`config.mk`:
```
export PLATFORM = asap7
export DESIGN_NAME = rom_fetch_unit_flat
export DESIGN_NICKNAME = d
export VERILOG_FILES = /design/src/rtl/rom_fetch_unit_if.sv /design/src/rtl/rom_fetch_unit.sv /design/src/flat_wrapper.sv
export SDC_FILE = /design/constraint.sdc
export NUM_CORES = 1
export LEC_CHECK = 0
export BUFFER_PORTS_ARGS = -buffer_cell BUFx2_ASAP7_75t_R
export CAP_MARGIN = 20
export CORE_MARGIN = 1.2
export CORE_UTILIZATION = 63
export CORNER = BC
export CTS_CLUSTER_SIZE = 16
export DETAILED_ROUTE_END_ITERATION = 6
export PLACE_DENSITY_LB_ADDON = 0.12
export SLEW_MARGIN = 20
export SYNTH_ARGS = -nofsm -noshare
export SYNTH_HDL_FRONTEND = slang
export SYNTH_SLANG_ARGS = --single-unit
```
`constraint.sdc`:
```
# times in ps, capacitances in fF
create_clock -name CLOCK_50 -period 800 [get_ports CLOCK_50]
set_clock_uncertainty 10 [all_clocks]
set_input_delay 160 -clock CLOCK_50 [delete_from_list [all_inputs] [get_ports CLOCK_50]]
set_output_delay 160 -clock CLOCK_50 [all_outputs]
set_load 2 [all_outputs]
```
`src/rtl/rom_fetch_unit_if.sv`:
```
// CPU-side ROM fetch port.
// Request: req_valid/req_addr/req_ready handshake plus flush.
// Response: rsp_valid single-cycle pulse with rsp_data and pf_hit.
// The master is the CPU core. The slave is rom_fetch_unit.
interface rom_fetch_unit_if #(
  parameter int unsigned ADDR_W = 16,
  parameter int unsigned WORD_W = 16
);
  logic              req_valid;
  logic [ADDR_W-1:0] req_addr;
  logic              req_ready;
  logic              flush;
  logic              rsp_valid;
  logic [WORD_W-1:0] rsp_data;
  logic              pf_hit;

  modport master (
    output req_valid, req_addr, flush,
    input  req_ready, rsp_valid, rsp_data, pf_hit
  );

  modport slave (
    input  req_valid, req_addr, flush,
    output req_ready, rsp_valid, rsp_data, pf_hit
  );
endinterface

```
`src/rtl/rom_fetch_unit.sv`:
```
// ROM instruction fetcher for the 8-bit parallel flash.
// It builds WORD_W-bit instructions out of FLASH_W-bit flash beats. Each beat
// holds the flash address for WAIT_CYCLES+1 cycles. When PREFETCH=1, the word
// after the one just served is read ahead into a one-entry buffer.
// Ports:
//   CLOCK_50, reset_n   clock and synchronous active-low reset
//   bus (slave)         request/response handshake towards the CPU core
//   fl_addr             registered flash byte address
//   fl_dq               flash read data
//   fl_ce_n/oe_n/we_n   held permanently in read mode
//   fl_rst_n            follows reset_n
module rom_fetch_unit #(
  parameter int unsigned ADDR_W       = 16,
  parameter int unsigned WORD_W       = 16,
  parameter int unsigned FLASH_W      = 8,
  parameter int unsigned FLASH_ADDR_W = 22,
  parameter int unsigned WAIT_CYCLES  = 3,
  parameter int unsigned BASE_ADDR    = 0,
  parameter int unsigned PREFETCH     = 1
) (
  input  logic                    CLOCK_50,
  input  logic                    reset_n,
  rom_fetch_unit_if.slave         bus,
  output logic [FLASH_ADDR_W-1:0] fl_addr,
  input  logic [FLASH_W-1:0]      fl_dq,
  output logic                    fl_ce_n,
  output logic                    fl_oe_n,
  output logic                    fl_we_n,
  output logic                    fl_rst_n
);

  localparam int unsigned BEATS  = WORD_W / FLASH_W;
  localparam int unsigned BEAT_W = (BEATS > 1) ? $clog2(BEATS) : 1;
  localparam int unsigned WAIT_W = (WAIT_CYCLES > 0) ? $clog2(WAIT_CYCLES + 1) : 1;

  typedef enum logic [1:0] {
    ST_IDLE,
    ST_FETCH,
    ST_RESP,
    ST_PREFETCH
  } state_t;

  state_t                  state_q, state_d;
  logic                    req_ready_q, req_ready_d;
  logic                    rsp_valid_q, rsp_valid_d;
  logic [WORD_W-1:0]       rsp_data_q, rsp_data_d;
  logic                    pf_hit_q, pf_hit_d;
  logic [FLASH_ADDR_W-1:0] fl_addr_q, fl_addr_d;
  logic [WORD_W-1:0]       buf_q, buf_d;        // demand assembly and prefetch buffer
  logic [ADDR_W-1:0]       pf_addr_q, pf_addr_d;
  logic                    pf_valid_q, pf_valid_d;
  logic [ADDR_W-1:0]       served_q, served_d;  // address of the word being answered
  logic                    hit_q, hit_d;        // current answer comes from the buffer
  logic                    pending_q, pending_d; // demand waiting on the running prefetch
  logic                    drop_q, drop_d;      // flush seen: no prefetch after RESP
  logic [WAIT_W-1:0]       wait_q, wait_d;
  logic [BEAT_W-1:0]       beat_q, beat_d;

  logic sample, last_beat, accept, pf_match, start_miss;

  // First flash byte of ROM word a.
  function automatic logic [FLASH_ADDR_W-1:0] word_base(input logic [ADDR_W-1:0] a);
    return FLASH_ADDR_W'(BASE_ADDR) + FLASH_ADDR_W'(a) * FLASH_ADDR_W'(BEATS);
  endfunction

  assign sample    = (wait_q == WAIT_W'(WAIT_CYCLES));
  assign last_beat = sample && (beat_q == BEAT_W'(BEATS - 1));
  assign accept    = bus.req_valid && req_ready_q;
  assign pf_match  = (bus.req_addr == pf_addr_q);

  // State and registered outputs.
  always_ff @(posedge CLOCK_50) begin
    if (!reset_n) begin
      state_q     <= ST_IDLE;
      req_ready_q <= 1'b1;
      rsp_valid_q <= 1'b0;
      rsp_data_q  <= '0;
      pf_hit_q    <= 1'b0;
      fl_addr_q   <= '0;
      buf_q       <= '0;
      pf_addr_q   <= '0;
      pf_valid_q  <= 1'b0;
      served_q    <= '0;
      hit_q       <= 1'b0;
      pending_q   <= 1'b0;
      drop_q      <= 1'b0;
      wait_q      <= '0;
      beat_q      <= '0;
    end else begin
      state_q     <= state_d;
      req_ready_q <= req_ready_d;
      rsp_valid_q <= rsp_valid_d;
      rsp_data_q  <= rsp_data_d;
      pf_hit_q    <= pf_hit_d;
      fl_addr_q   <= fl_addr_d;
      buf_q       <= buf_d;
      pf_addr_q   <= pf_addr_d;
      pf_valid_q  <= pf_valid_d;
      served_q    <= served_d;
      hit_q       <= hit_d;
      pending_q   <= pending_d;
      drop_q      <= drop_d;
      wait_q      <= wait_d;
      beat_q      <= beat_d;
    end
  end

  // Next-state and output logic.
  always_comb begin
    state_d     = state_q;
    rsp_valid_d = 1'b0;
    rsp_data_d  = rsp_data_q;
    pf_hit_d    = 1'b0;
    fl_addr_d   = fl_addr_q;
    buf_d       = buf_q;
    pf_addr_d   = pf_addr_q;
    pf_valid_d  = pf_valid_q;
    served_d    = served_q;
    hit_d       = hit_q;
    pending_d   = pending_q;
    drop_d      = drop_q;
    wait_d      = wait_q;
    beat_d      = beat_q;
    start_miss  = 1'b0;

    // Beat engine: hold the address, then sample the byte and step to the next one.
    if (state_q == ST_FETCH || state_q == ST_PREFETCH) begin
      if (sample) begin
        buf_d[FLASH_W*32'(beat_q) +: FLASH_W] = fl_dq;
        fl_addr_d = fl_addr_q + FLASH_ADDR_W'(1);
        wait_d    = '0;
        beat_d    = last_beat ? '0 : beat_q + BEAT_W'(1);
      end else begin
        wait_d = wait_q + WAIT_W'(1);
      end
    end

    case (state_q)
      ST_IDLE: begin
        if (bus.flush) pf_valid_d = 1'b0;
        if (accept) begin
          if (pf_valid_q && !bus.flush && pf_match) begin
            served_d = bus.req_addr;
            hit_d    = 1'b1;
            state_d  = ST_RESP;
          end else begin
            start_miss = 1'b1;
          end
        end
      end

      ST_FETCH: begin
        if (bus.flush) drop_d = 1'b1;
        if (last_beat) state_d = ST_RESP;
      end

      ST_RESP: begin
        rsp_valid_d = 1'b1;
        pf_hit_d    = hit_q;
        rsp_data_d  = buf_q;
        pf_valid_d  = 1'b0;
        pending_d   = 1'b0;
        hit_d       = 1'b0;
        drop_d      = 1'b0;
        if (PREFETCH != 0 && !drop_q && !bus.flush) begin
          pf_addr_d = served_q + ADDR_W'(1);
          fl_addr_d = word_base(served_q + ADDR_W'(1));
          wait_d    = '0;
          beat_d    = '0;
          state_d   = ST_PREFETCH;
        end else begin
          state_d = ST_IDLE;
        end
      end

      ST_PREFETCH: begin
        if (bus.flush) pf_valid_d = 1'b0;
        if (accept) begin
          if (!bus.flush && pf_match) begin
            pending_d = 1'b1;
            served_d  = bus.req_addr;
          end else begin
            start_miss = 1'b1;
          end
        end else if (bus.flush) begin
          if (pending_q) drop_d  = 1'b1;
          else           state_d = ST_IDLE;
        end
        // A demand matching on the final beat's edge is answered straight away.
        if (last_beat && !start_miss && state_d == ST_PREFETCH) begin
          if (pending_d) begin
            hit_d   = 1'b1;
            state_d = ST_RESP;
          end else begin
            pf_valid_d = 1'b1;
            state_d    = ST_IDLE;
          end
        end
      end

      default: state_d = ST_IDLE;
    endcase

    // A demand miss, either from IDLE or by aborting a prefetch, restarts at beat 0.
    if (start_miss) begin
      state_d    = ST_FETCH;
      fl_addr_d  = word_base(bus.req_addr);
      served_d   = bus.req_addr;
      wait_d     = '0;
      beat_d     = '0;
      hit_d      = 1'b0;
      pending_d  = 1'b0;
      drop_d     = 1'b0;
      pf_valid_d = 1'b0;
    end

    req_ready_d = (state_d == ST_IDLE) || (state_d == ST_PREFETCH && !pending_d);
  end

  assign bus.req_ready = req_ready_q;
  assign bus.rsp_valid = rsp_valid_q;
  assign bus.rsp_data  = rsp_data_q;
  assign bus.pf_hit    = pf_hit_q;
  assign fl_addr       = fl_addr_q;
  assign fl_ce_n       = 1'b0;
  assign fl_oe_n       = 1'b0;
  assign fl_we_n       = 1'b1;
  assign fl_rst_n      = reset_n;

endmodule
```
`src/flat_wrapper.sv`:
```
// flat-port wrapper written by rule: the top's interface ports become plain ports
module rom_fetch_unit_flat 
#(
  parameter int unsigned ADDR_W       = 16,
  parameter int unsigned WORD_W       = 16,
  parameter int unsigned FLASH_W      = 8,
  parameter int unsigned FLASH_ADDR_W = 22,
  parameter int unsigned WAIT_CYCLES  = 3,
  parameter int unsigned BASE_ADDR    = 0,
  parameter int unsigned PREFETCH     = 1
)
  (CLOCK_50, reset_n, fl_addr, fl_dq, fl_ce_n, fl_oe_n, fl_we_n, fl_rst_n, bus_req_valid, bus_req_addr, bus_flush, bus_req_ready, bus_rsp_valid, bus_rsp_data, bus_pf_hit);
  rom_fetch_unit_if #(.ADDR_W(ADDR_W), .WORD_W(WORD_W)) bus_i ();
  input  logic CLOCK_50;
  input  logic reset_n;
  output logic [FLASH_ADDR_W-1:0] fl_addr;
  input  logic [FLASH_W-1:0] fl_dq;
  output logic fl_ce_n;
  output logic fl_oe_n;
  output logic fl_we_n;
  output logic fl_rst_n;
  input wire logic [$bits(bus_i.req_valid)-1:0] bus_req_valid;
  input wire logic [$bits(bus_i.req_addr)-1:0] bus_req_addr;
  input wire logic [$bits(bus_i.flush)-1:0] bus_flush;
  output wire logic [$bits(bus_i.req_ready)-1:0] bus_req_ready;
  output wire logic [$bits(bus_i.rsp_valid)-1:0] bus_rsp_valid;
  output wire logic [$bits(bus_i.rsp_data)-1:0] bus_rsp_data;
  output wire logic [$bits(bus_i.pf_hit)-1:0] bus_pf_hit;
  assign bus_i.req_valid = bus_req_valid;
  assign bus_i.req_addr = bus_req_addr;
  assign bus_i.flush = bus_flush;
  assign bus_req_ready = bus_i.req_ready;
  assign bus_rsp_valid = bus_i.rsp_valid;
  assign bus_rsp_data = bus_i.rsp_data;
  assign bus_pf_hit = bus_i.pf_hit;
  rom_fetch_unit #(.ADDR_W(ADDR_W), .WORD_W(WORD_W), .FLASH_W(FLASH_W), .FLASH_ADDR_W(FLASH_ADDR_W), .WAIT_CYCLES(WAIT_CYCLES), .BASE_ADDR(BASE_ADDR), .PREFETCH(PREFETCH)) u_core (.CLOCK_50(CLOCK_50), .reset_n(reset_n), .bus(bus_i), .fl_addr(fl_addr), .fl_dq(fl_dq), .fl_ce_n(fl_ce_n), .fl_oe_n(fl_oe_n), .fl_we_n(fl_we_n), .fl_rst_n(fl_rst_n));
endmodule
```
After elaboration in Yosys (flattened, before gate mapping). Cells that the tools add are included.

Word-level logic and storage cells: 129. Output and inout port bits: 45. Register bits: 98. Input bits: 28.

Equality and inequality tests: 19. Shifts and indexed selects: 2. $add $sub $neg: 5. Reductions and logical operators: 27. Mux-type cells: 59. Bitwise gates (word level): 1.

Operators by type and width (count): $mux W22 (4); $mux W16 (5); $neg A4 Y34 (1); $shift A8 B34 Y16 const A (1); $shiftx A8 B34 Y16 (1); $pmux W16 S2 (1); $mux W2 (15); $mux W1 (26); $add A22 B1 Y22 const B (1); $mux W17 (1); $add A16 B1 Y16 const B (1); $bwmux W16 (1); $eq A16 B16 Y1 (1); $reduce_and A5 Y1 (3); $eq A2 B2 Y1 const B (5); $ne A2 B2 Y1 const B (5); $logic_and A1 B1 Y1 (9); $ne A3 B1 Y1 const B (3); $pmux W1 S3 (3); $reduce_bool A3 Y1 (3); $pmux W2 S4 (1); $ne A2 B1 Y1 const B (3); $reduce_and A2 Y1 (3); $logic_not A1 Y1 (4); 9 further kinds (12).

Depth between registers and ports, before layout. Gate-level depths: netlist of the first run.

Depth in word-level cells: 14. Gate-level depth with buffers: 9. Mapped depth without buffers: 6.

Least setup slack after synthesis of the first run. Ideal clock, no wire load.

Path type: in2reg. Start: input port bus_flush. End: register u_core.fl_addr_q[11], in the netlist u_core.fl_addr[11]. Data arrival time: 356.8 ps. Path buffers: 3. Path slack: 423.1 ps. Library setup time: 10.1 ps. Required time: 779.9 ps. Stages: 9. Path through: BUFx2 AO21x1 OR4x1 OR3x1 BUFx2 OA21x2 BUFx2 OR3x1 OA211x2.

Cells in the longest elaborated chain, start to end: 7. Elaborated cells between the ends (all ways): 14. Those cells by class: 9 x mux; 5 x reduce/logical.

RTL lines: start, declared (RTL line flat_wrapper.sv:24) `input wire logic [$bits(bus_i.flush)-1:0] bus_flush;`; $logic_not A1 Y1 (*) (RTL line rom_fetch_unit.sv:142, rom_fetch_unit.sv:165, rom_fetch_unit.sv:179); $logic_and A1 B1 Y1, on equally long branches (RTL line rom_fetch_unit.sv:179, rom_fetch_unit.sv:142); $mux W1 / $logic_and A1 B1 Y1 (equally long branches) (RTL line rom_fetch_unit.sv:179, rom_fetch_unit.sv:142); $mux W1, on equally long branches (RTL line rom_fetch_unit.sv:178, rom_fetch_unit.sv:142); $mux W1, on equally long branches (RTL line rom_fetch_unit.sv:138, rom_fetch_unit.sv:141); $pmux W1 S2 (RTL line rom_fetch_unit.sv:138) `case (state_q)`; $mux W17 (*) (RTL line rom_fetch_unit.sv:205) `if (start_miss) begin`; end signal, assigned (RTL line rom_fetch_unit.sv:95) `fl_addr_q <= fl_addr_d;`; end, declared (RTL line rom_fetch_unit.sv:48) `logic [FLASH_ADDR_W-1:0] fl_addr_q, fl_addr_d;`.

Every way passes the cells marked *; elsewhere a longest branch is shown, timed or not. The select of a mux whose other input is x is not followed. A chain may end at the register's enable or synchronous reset.

Worst setup path in the final report of the first run.
Start: input port reset_n. End: output port fl_rst_n.

RTL lines: start, declared (RTL line flat_wrapper.sv:15) `input logic reset_n;`; end, declared (RTL line flat_wrapper.sv:21) `output logic fl_rst_n;`.

No word-level cell between the ends.

==> run_results.csv, run 1 <==
group,metric,value,unit
finish,drive_gt1_share,37.9,%
global_route,grt_pass1_vias,4737,
min_path,hp-class,"reg -> reg",
route,via_count,5027,
setup_path,cpMostUsedCell,"BUFx2",
finish,fillers,582,
floorplanning,fp.dieW,13.1,um
finish,multi_input_area,38.4,um2
synth,ys_types,31,
synth,synth_flop_cell,"DFFHQNx1",
route,wire_per_inst,1.92,um
route,drc,0,
setup_path,critPathRequiredTime,630,ps
cts,cts_resized,0,
sta,period_minus_slack,421,ps
global_route,grt-ovfl-total,0,
sta,finalSetupTns,0,ps
floorplanning,core_area,112,um2
pwr,p_leak,50.4,nW
cts,clock_sinks,98,
global_route,grt_use_total,9.42,%
cts,clock_latency,50,ps
floorplanning,rows,39,
finish,mostFrequentLayoutCell,"DFFHQNx1",
floorplanning,io_pins,73,
synth,ys_warn_count,1,
floorplanning,initial_core_util,64.5,%
setup_path,rrSetupSlack,486,ps
route,routed_wl,1320,um
placed_design,place.gp.congestion,0.563,
placed_design,port_buffers,69,
cts,numCtsBuffers,9,
finish,final_nets,634,
min_path,hold_depth,1,
placed_design,dp_hpwl,951,um
setup_path,start_kind,"primary input",
cts,cts_setup_buffers,0,
min_path,min-delay-start,"u_core.served_q[15]$_SDFFE_PN0P_",
route,ant_nets,0,
synth,async_reset_ff_share,0,%
finish,area_growth,9.44,%
cts,clockBufferDepth,2,
sta,period_share,52.6,%
setup_path,critical_path_class,"in -> out",
setup_path,worstReg2RegStart,"u_core.state_q[0]$_SDFF_PN0_",
setup_path,critPathMaxFanout,82,
flow_run,cap_violations,0,
sta,rsz0062_at_grt,"false",
sta,setup_violations,0,
route,first_iter_violations,98,
sta,max_clock_freq,2370,MHz
cts,cts_hold_buf,0,
placed_design,place_inst,673,
outcome,status,"complete, no violations",
cts,cts_tree,"done",
synth,ys_ff_latch,98,
finish,diodes,0,
sta,slew-limit-headroom,47.1,%
setup_path,cp.arrival,251,ps
route,post_drt_via_cell_ratio,7.31,
cts,htree_levels,3,
setup_path,r2r_cells,6,
global_route,grt_max_degree,83,
pwr,pwr_density_cell,7950,nW/um2
floorplanning,dieArea,172,um2
sta,finalHoldViolations,0,
cts,clk_pin_slew,22,ps
setup_path,end_kind,"output port",
setup_path,slowest_stage,"BUFx3",
sta,tightest_slew,169,ps
synth,synth-seq-area-share,39.5,%
floorplanning,fp.dieH,13.1,um
global_route,grt_pass1_wl,2200,um
finish,regArea,28.6,um2
synth,syn_area_per_cell,0.129,um2
setup_path,slowest_delay,47,ps
synth,synth_cells,562,
finish,final_cell_mix,"DFFHQNx1 (98), NAND2x1 (69), BUFx2 (69)",
setup_path,r2r_end,"u_core.fl_addr[21]$_SDFF_PP0_",
finish,fin_cells,688,
cts,root_buffer,"BUFx4",
min_path,min_to,"u_core.served_q[15]$_SDFFE_PN0P_",
sta,maxSlewViolCount,0,
synth,synth.cell_area,72.3,um2
setup_path,crit_chain,"BUFx2 > BUFx3 > BUFx2",
pwr,ir_worst_vdd,3.58,mV
route,dr.pass1.iters,4,
[layout make-up]
class                           instances  share of cell area, %
Clock buffer                           12                   2.30
Tie cell                                3                  0.166
Timing Repair Buffer                   71                   6.58
Inverter                               53                   2.93
Sequential cell                        98                   36.1
Clock inverter                          3                  0.406
Multi-Input combinational cell        370                   48.6
Tap cell                               78                   2.88
[synthesized netlist by cell type, types with 2 or more instances]
cell type  instances  area [um2]
DFFHQNx1          98        28.6
AND3x1            22        1.92
AOI21x1           10        1.17
BUFx2             39        2.84
OA21x2            32        3.27
OA22x2             2       0.292
NOR2x1            23        2.01
AO21x1            19        1.66
INVx1             53        2.32
OA211x2           58        6.77
OAI21x1           20        2.33
XOR2x2             9        1.44
OR5x1              7       0.816
OR2x2              8       0.700
AO32x1             2       0.233
OR4x1             17        1.74
XNOR2x2           17        2.73
AND2x2            15        1.31
OR3x1             30        2.62
NAND2x1           69        6.04
NOR3x1             2       0.321
[per-stage QoR]
stage	total power [mW]	hold slack [ps]	util [%]	worst slack, ps	instance area, um2
floorplan	0.469	26.5	-	423	72.3
global placement	0.504	27.3	68.7	367	77.0
detailed placement	0.506	29.0	68.7	367	77.0
CTS	0.630	29.3	70.6	367	79.1
global route	0.647	31.2	70.6	366	79.1
finish	0.629	28.9	70.6	379	79.1
[worst max-delay path, delay by kind of cell]
family / cells / cell delay [ps]
buffers and inverters: 3 / 89
[metal layers]
layer  part of all wire, %  routed length [um]  global-route usage (%)  up-vias
M1                       -                   -                       -     2006
M5                     4.2                  55                    3.73        0
M3                      48                 630                    18.4      260
M2                      40                 526                    21.4     2704
M7                       0                   0                       0        -
M6                       0                   0                       0        0
M4                     8.1                 107                    2.57       57
[where the power goes]
part	total, mW	internal (mW)	leakage, nW	switching [mW]
sequential	0.279	0.242	16.0	0.0363
clock	0.129	0.0637	1.86	0.0654
combinational	0.221	0.113	32.5	0.108
[registers in the layout (all words and copies together), names as in the netlist, 2 cells and up]
register	cells
u_core.state_q	2
u_core.fl_addr	22
u_core.bus.rsp_data	16
u_core.pf_addr_q	16
u_core.served_q	16
u_core.buf_q	16
u_core.wait_q	2
[how the worst max path moves through the flow]
stage                                     to       from  cells past startpoint
2_1_floorplan  u_core.fl_addr[11]$_SDFF_PN0_  bus_flush                      9
3_3_place_gp                        fl_rst_n    reset_n                      3
3_5_place_dp                        fl_rst_n    reset_n                      3
4_1_cts                             fl_rst_n    reset_n                      3
5_1_grt                             fl_rst_n    reset_n                      3
6_report                            fl_rst_n    reset_n                      3
[logic make-up (layout without fill, tap and decap cells)]
kind of cell | Yosys count | count (layout) | synth area share [%]
flip-flops | 98 | 98 | 39.5
buffers and inverters | 92 | 139 | 7.14
adder cells (fa/ha/maj) | 1 | 1 | 0.182
AND/OR/NAND/NOR | 196 | 196 | 24.6
XOR/XNOR | 27 | 27 | 6.01
AO/OA/AOI/OAI | 146 | 146 | 22.4
other | 2 | 3 | 0.121
Note: power is estimated with default switching activity, not from simulation.
==> run 2: changes to the inputs <==
--- a/config.mk
+++ b/config.mk
@@ -8,7 +8,7 @@
 export BUFFER_PORTS_ARGS = -buffer_cell BUFx2_ASAP7_75t_R
 export CAP_MARGIN = 20
 export CORE_MARGIN = 1.2
-export CORE_UTILIZATION = 63
+export CORE_UTILIZATION = 58
 export CORNER = BC
 export CTS_CLUSTER_SIZE = 16
 export DETAILED_ROUTE_END_ITERATION = 6
==> constraint.sdc (replaced) <==
# times in ps, capacitances in fF
create_clock -name CLOCK_50 -period 420 [get_ports CLOCK_50]
set_clock_uncertainty 10 [all_clocks]
set_input_delay 84 -clock CLOCK_50 [delete_from_list [all_inputs] [get_ports CLOCK_50]]
set_output_delay 84 -clock CLOCK_50 [all_outputs]
set_load 2 [all_outputs]
==> run 2 against run 1 <==
- routed wire length increased by 2.9%
- non-clock buffer count up 1
- sequential power rose by 90%
- cell area shrank 0.50%
- highest routed layer unchanged
- utilization shrank 4.8 points
- sequential share of layout area rose by 0.18 points
- critical path depth up 3
- register-to-register slack worse by 380 ps
- power increased by 83%
- clock power grew 53%
- combinational power grew 91%
- critical endpoint is now u_core.fl_addr[21]$_SDFF_PP0_
- hold slack improved by 0.12 ps
==> run_results.csv, run 2 (same netlist as run 1, synthesis figures left out) <==
group,metric,value,unit
setup_path,rrSetupSlack,109,ps
cts,root_buffer,"BUFx4",
pwr,pwr_density_cell,14600,nW/um2
global_route,grt_max_degree,43,
pwr,ir_worst_vdd,7.64,mV
sta,maxSlewViolCount,0,
floorplanning,fp.dieH,13.6,um
route,post_drt_via_cell_ratio,7.30,
cts,clk_pin_slew,22,ps
global_route,grt-ovfl-total,0,
min_path,min_to,"u_core.served_q[15]$_SDFFE_PN0P_",
sta,period_minus_slack,311,ps
outcome,status,"complete, no violations",
setup_path,critPathMaxFanout,12,
setup_path,end_kind,"register",
route,wire_per_inst,1.96,um
setup_path,crit_start,"u_core.state_q[0]$_SDFF_PN0_",
pwr,swShare,34.3,%
floorplanning,rows,40,
pwr,pwr-share-clk,17.1,%
pwr,switching_power,394,uW
finish,drive_gt1_share,38.0,%
route,dr.pass1.iters,4,
pwr,combPwrFrac,36.8,%
cts,cts_resized,0,
sta,finalHoldViolations,0,
route,routed_wl,1360,um
setup_path,r2r_end,"u_core.fl_addr[21]$_SDFF_PP0_",
global_route,top_usage_layer,"M2",
pwr,p_leak,49.9,nW
finish,fillers,666,
cts,cts_hold_buf,0,
route,ant_nets,0,
finish,final_nets,635,
placed_design,port_buffers,69,
finish,area_growth,8.90,%
route,first_iter_violations,121,
setup_path,r2r_cells,6,
sta,tightest_slew,140,ps
cts,clockBufferDepth,2,
setup_path,cp.arrival,342,ps
sta,setup_violations,0,
placed_design,dp_hpwl,983,um
sta,period_share,74.0,%
placed_design,place_inst,676,
global_route,m2_usage,20.6,%
finish,largest_reg_flops,22,
setup_path,worstReg2RegStart,"u_core.state_q[0]$_SDFF_PN0_",
sta,slew-limit-headroom,56.2,%
cts,clock_latency,50,ps
finish,fin_cells,691,
global_route,gr-usage-m4,2.39,%
floorplanning,initial_core_util,60.5,%
pwr,p_int,756,uW
route,drc,0,
floorplanning,fp.dieW,13.6,um
floorplanning,io_pins,73,
setup_path,critical_path_class,"reg -> reg",
setup_path,start_kind,"register",
cts,cts_setup_buffers,0,
pwr,p_total,1.15,mW
setup_path,critPathRequiredTime,451,ps
finish,diodes,0,
finish,final_cell_mix,"DFFHQNx1 (98), BUFx2 (70), NAND2x1 (69)",
floorplanning,core_area,120,um2
sta,finalSetupTns,0,ps
sta,finalHoldWorstSlack,29.1,ps
sta,max_clock_freq,3220,MHz
cts,clock_sinks,98,
min_path,hold_depth,1,
floorplanning,dieArea,184,um2
placed_design,place.gp.congestion,0.578,
pwr,seqPwrFrac,46.1,%
finish,mostFrequentLayoutCell,"DFFHQNx1",
cts,htree_levels,3,
cts,cts_tree,"done",
flow_run,cap_violations,0,
route,via_count,5045,
global_route,grt_pass1_wl,2200,um
global_route,grt_pass1_vias,4750,
global_route,grt_use_total,9.21,%
global_route,m3_usage,18.3,%
sta,rsz0062_at_grt,"false",
min_path,min-delay-start,"u_core.served_q[15]$_SDFFE_PN0P_",
min_path,hp-class,"reg -> reg",
cts,numCtsBuffers,9,
## run 2: cell types whose count changed in the layout (fill, tap and decap cells not counted), sizes merged
cell,previous run,this run
INV,56,57
## run 2: per-layer routing
metal  routed length, um  share of wire, %
M7                     0                 0
M6                     0                 0
M5                    53               3.9
M4                   112               8.3
M3                   653                48
M2                   537                40
## run 2: final cells by class
type | instances | area, um2 | area share, %
Multi-Input combinational cell | 370 | 38.4 | 48.9
Sequential cell | 98 | 28.6 | 36.3
Timing Repair Buffer | 72 | 5.35 | 6.80
Tap cell | 80 | 2.33 | 2.96
Inverter | 53 | 2.32 | 2.95
Clock buffer | 11 | 1.22 | 1.56
Clock inverter | 4 | 0.321 | 0.408
Tie cell | 3 | 0.131 | 0.167
## run 2: critical path, stage by stage, from the launching register on
cell	delay (ps)
DFFHQNx1	68
OR5x1	51
OR3x2	38
OR5x1	49
OR5x1	49
OAI21x1	13
AND3x2	21
## run 2: power groups by stage
stage                     combinational (mW)  sequential [mW]  clock [mW]
after floorplan                        0.367            0.526           0
after global placement                 0.419            0.545           0
after detailed placement               0.422            0.545           0
after CTS                              0.423            0.530       0.199
after global routing                   0.443            0.535       0.207
final                                  0.423            0.530       0.197
## run 2: stage by stage
step                      cell area (um2)  worst slack [ps]  util [%]
after CTS                            78.7               110      65.8
final                                78.7               109      65.8
after detailed placement             77.2               109      64.5
after global routing                 78.7               102      65.8
after floorplan                      72.3               119         -
after global placement               77.2               111      64.5
## run 2: how the worst max path moves through the flow
stage	endpoint	slack, ps	cells after the start
floorplan	u_core.fl_addr[11]$_SDFF_PN0_	119	9
global placement	u_core.fl_addr[21]$_SDFF_PP0_	111	6
detailed placement	u_core.fl_addr[21]$_SDFF_PP0_	109	6
CTS	u_core.fl_addr[21]$_SDFF_PP0_	110	6
global route	u_core.fl_addr[21]$_SDFF_PP0_	102	6
finish	u_core.fl_addr[21]$_SDFF_PP0_	109	6
==> run 3: changes to the inputs <==
--- a/config.mk
+++ b/config.mk
@@ -8,7 +8,7 @@
 export BUFFER_PORTS_ARGS = -buffer_cell BUFx2_ASAP7_75t_R
 export CAP_MARGIN = 20
 export CORE_MARGIN = 1.2
-export CORE_UTILIZATION = 58
+export CORE_UTILIZATION = 53
 export CORNER = BC
 export CTS_CLUSTER_SIZE = 16
 export DETAILED_ROUTE_END_ITERATION = 6
==> constraint.sdc (replaced) <==
# times in ps, capacitances in fF
create_clock -name CLOCK_50 -period 264 [get_ports CLOCK_50]
set_clock_uncertainty 10 [all_clocks]
set_input_delay 52.8 -clock CLOCK_50 [delete_from_list [all_inputs] [get_ports CLOCK_50]]
set_output_delay 52.8 -clock CLOCK_50 [all_outputs]
set_load 2 [all_outputs]
==> run 3 against run 2 <==
- sequential share of layout area shrank 2.0 points
- die area grew 7.7%
- clock power grew 120%
- hold slack lost 19 ps
- largest power group unchanged
==> run_results.csv, run 3 (same netlist as run 1, synthesis figures left out) <==
group,metric,value,unit
setup_path,start_kind,"register",
global_route,m3_usage,18.2,%
finish,mostFrequentLayoutCell,"DFFHQNx1",
setup_path,crit_chain,"XNOR2x2 > OR4x1 > OR3x1 > BUFx6f > OA211x2 > OR3x1 > AO33x2",
cts,numCtsBuffers,9,
setup_path,worstReg2RegStart,"u_core.pf_addr_q[10]$_SDFFE_PN0P_",
setup_path,slowest_stage,"DFFHQNx1",
route,drc,0,
placed_design,place_inst,717,
route,routed_wl,1420,um
finish,regArea,28.6,um2
pwr,p_total,2.00,mW
setup_path,r2r_cells,7,
setup_path,rrSetupSlack,20,ps
pwr,p_leak,55.8,nW
finish,area_growth,15.2,%
global_route,gr-usage-m4,2.24,%
setup_path,cp.arrival,282,ps
global_route,top_usage_layer,"M2",
sta,slew-limit-headroom,77.1,%
finish,diodes,0,
sta,setup_violations,0,
setup_path,critPathMaxFanout,5,
min_path,hold_depth,3,
finish,largest_reg_flops,22,
global_route,grt-ovfl-total,0,
finish,drive_gt1_share,41.8,%
route,wire_per_inst,1.94,um
floorplanning,fp.dieW,14.1,um
finish,multi_input_area,38.5,um2
placed_design,port_buffers,69,
sta,finalSetupTns,0,ps
setup_path,critical_path_buf_inv_count,1,
floorplanning,io_pins,73,
route,via_count,5205,
cts,cts_setup_buffers,0,
min_path,hp-class,"in -> reg",
cts,clock_sinks,98,
finish,fillers,734,
sta,period_minus_slack,244,ps
cts,cts_tree,"done",
min_path,min-delay-start,"bus_req_addr[14]",
outcome,status,"complete, no violations",
setup_path,critical_path_class,"reg -> reg",
pwr,pwr_density_cell,24100,nW/um2
cts,cts_resized,0,
setup_path,cpMostUsedCell,"OR3x1",
floorplanning,rows,42,
cts,root_buffer,"BUFx4",
finish,final_cell_mix,"DFFHQNx1 (98), NAND2x1 (69), BUFx2 (69)",
setup_path,end_kind,"register",
setup_path,slowest_delay,46,ps
floorplanning,dieArea,198,um2
route,dr.pass1.iters,4,
setup_path,path_delay_family,"simple AND/OR/NAND/NOR gates",
cts,clk_pin_slew,24,ps
global_route,m2_usage,20.0,%
setup_path,r2r_end,"u_core.bus.req_ready$_SDFF_PN1_",
placed_design,place.gp.congestion,0.563,
placed_design,dp_hpwl,1070,um
flow_run,cap_violations,0,
sta,tightest_slew,73.3,ps
pwr,ir_worst_vdd,7.41,mV
sta,rsz0062_at_grt,"false",
cts,clockBufferDepth,2,
sta,finalHoldViolations,0,
global_route,grt_pass1_wl,2270,um
floorplanning,fp.dieH,14.1,um
floorplanning,initial_core_util,54.9,%
global_route,grt_use_total,8.91,%
sta,maxSlewViolCount,0,
floorplanning,core_area,132,um2
cts,cts_hold_buf,0,
setup_path,critPathRequiredTime,303,ps
global_route,grt_max_degree,63,
sta,max_clock_freq,4100,MHz
sta,period_share,92.4,%
global_route,grt_pass1_vias,4807,
route,first_iter_violations,83,
route,ant_nets,0,
cts,clock_latency,51,ps
finish,final_nets,672,
finish,fin_cells,733,
route,post_drt_via_cell_ratio,7.10,
min_path,min_to,"u_core.served_q[14]$_SDFFE_PN0P_",
cts,htree_levels,3,
[run 3: worst max path at each step]
stage / startpoint / endpoint / slack [ps] / cells after the start
6_report: u_core.pf_addr_q[10]$_SDFFE_PN0P_ / u_core.bus.req_ready$_SDFF_PN1_ / 20 / 7
2_1_floorplan: bus_flush / u_core.fl_addr[11]$_SDFF_PN0_ / -1 / 9
4_1_cts: u_core.pf_addr_q[8]$_SDFFE_PN0P_ / u_core.bus.req_ready$_SDFF_PN1_ / 22 / 7
3_5_place_dp: bus_req_addr[8] / u_core.bus.req_ready$_SDFF_PN1_ / -4 / 8
3_3_place_gp: bus_req_addr[8] / u_core.bus.req_ready$_SDFF_PN1_ / -2 / 8
5_1_grt: u_core.pf_addr_q[8]$_SDFFE_PN0P_ / u_core.hit_q$_SDFFE_PP0P_ / 17 / 6
[run 3: per-layer routing]
layer	vias up	wire length, um
M7	-	0
M6	0	0
M3	275	702
M1	2083	-
M5	0	46
M4	49	122
M2	2798	550
[run 3: report_power, final]
| group | leakage [nW] | internal [mW] | switching (mW) |
|---|---|---|---|
| sequential | 16.0 | 0.734 | 0.0809 |
| clock | 2.22 | 0.229 | 0.211 |
| combinational | 37.6 | 0.381 | 0.368 |
[run 3: through the flow]
stage | setup slack, ps | utilization [%] | hold WS, ps | cell area (um2)
2_1_floorplan | -0.996 | - | 26.5 | 72.3
3_3_place_gp | -1.94 | 61.3 | 28.2 | 80.8
3_5_place_dp | -4.27 | 61.3 | 28.8 | 80.8
4_1_cts | 21.5 | 63.2 | 9.45 | 83.3
5_1_grt | 16.6 | 63.2 | 8.73 | 83.3
6_report | 20.2 | 63.2 | 10.0 | 83.3
[run 3: layout make-up]
type	instances	share of cell area, %
clock buffers	13	2.57
clock inverters	3	0.438
inverters	53	2.78
multi-input cells	370	46.2
flip-flops and latches	98	34.3
well taps	84	2.94
tie cells	3	0.158
repair buffers	109	10.6
[run 3: worst register-to-register path: cells and delay by family, from the launching register on]
kind | cells | stage delay, ps
buffers and inverters | 1 | 20
xor gates and xnor gates | 1 | 28
DFF | 1 | 46
AOI/OAI and AO/OA | 2 | 50
and+or+nand+nor | 3 | 87
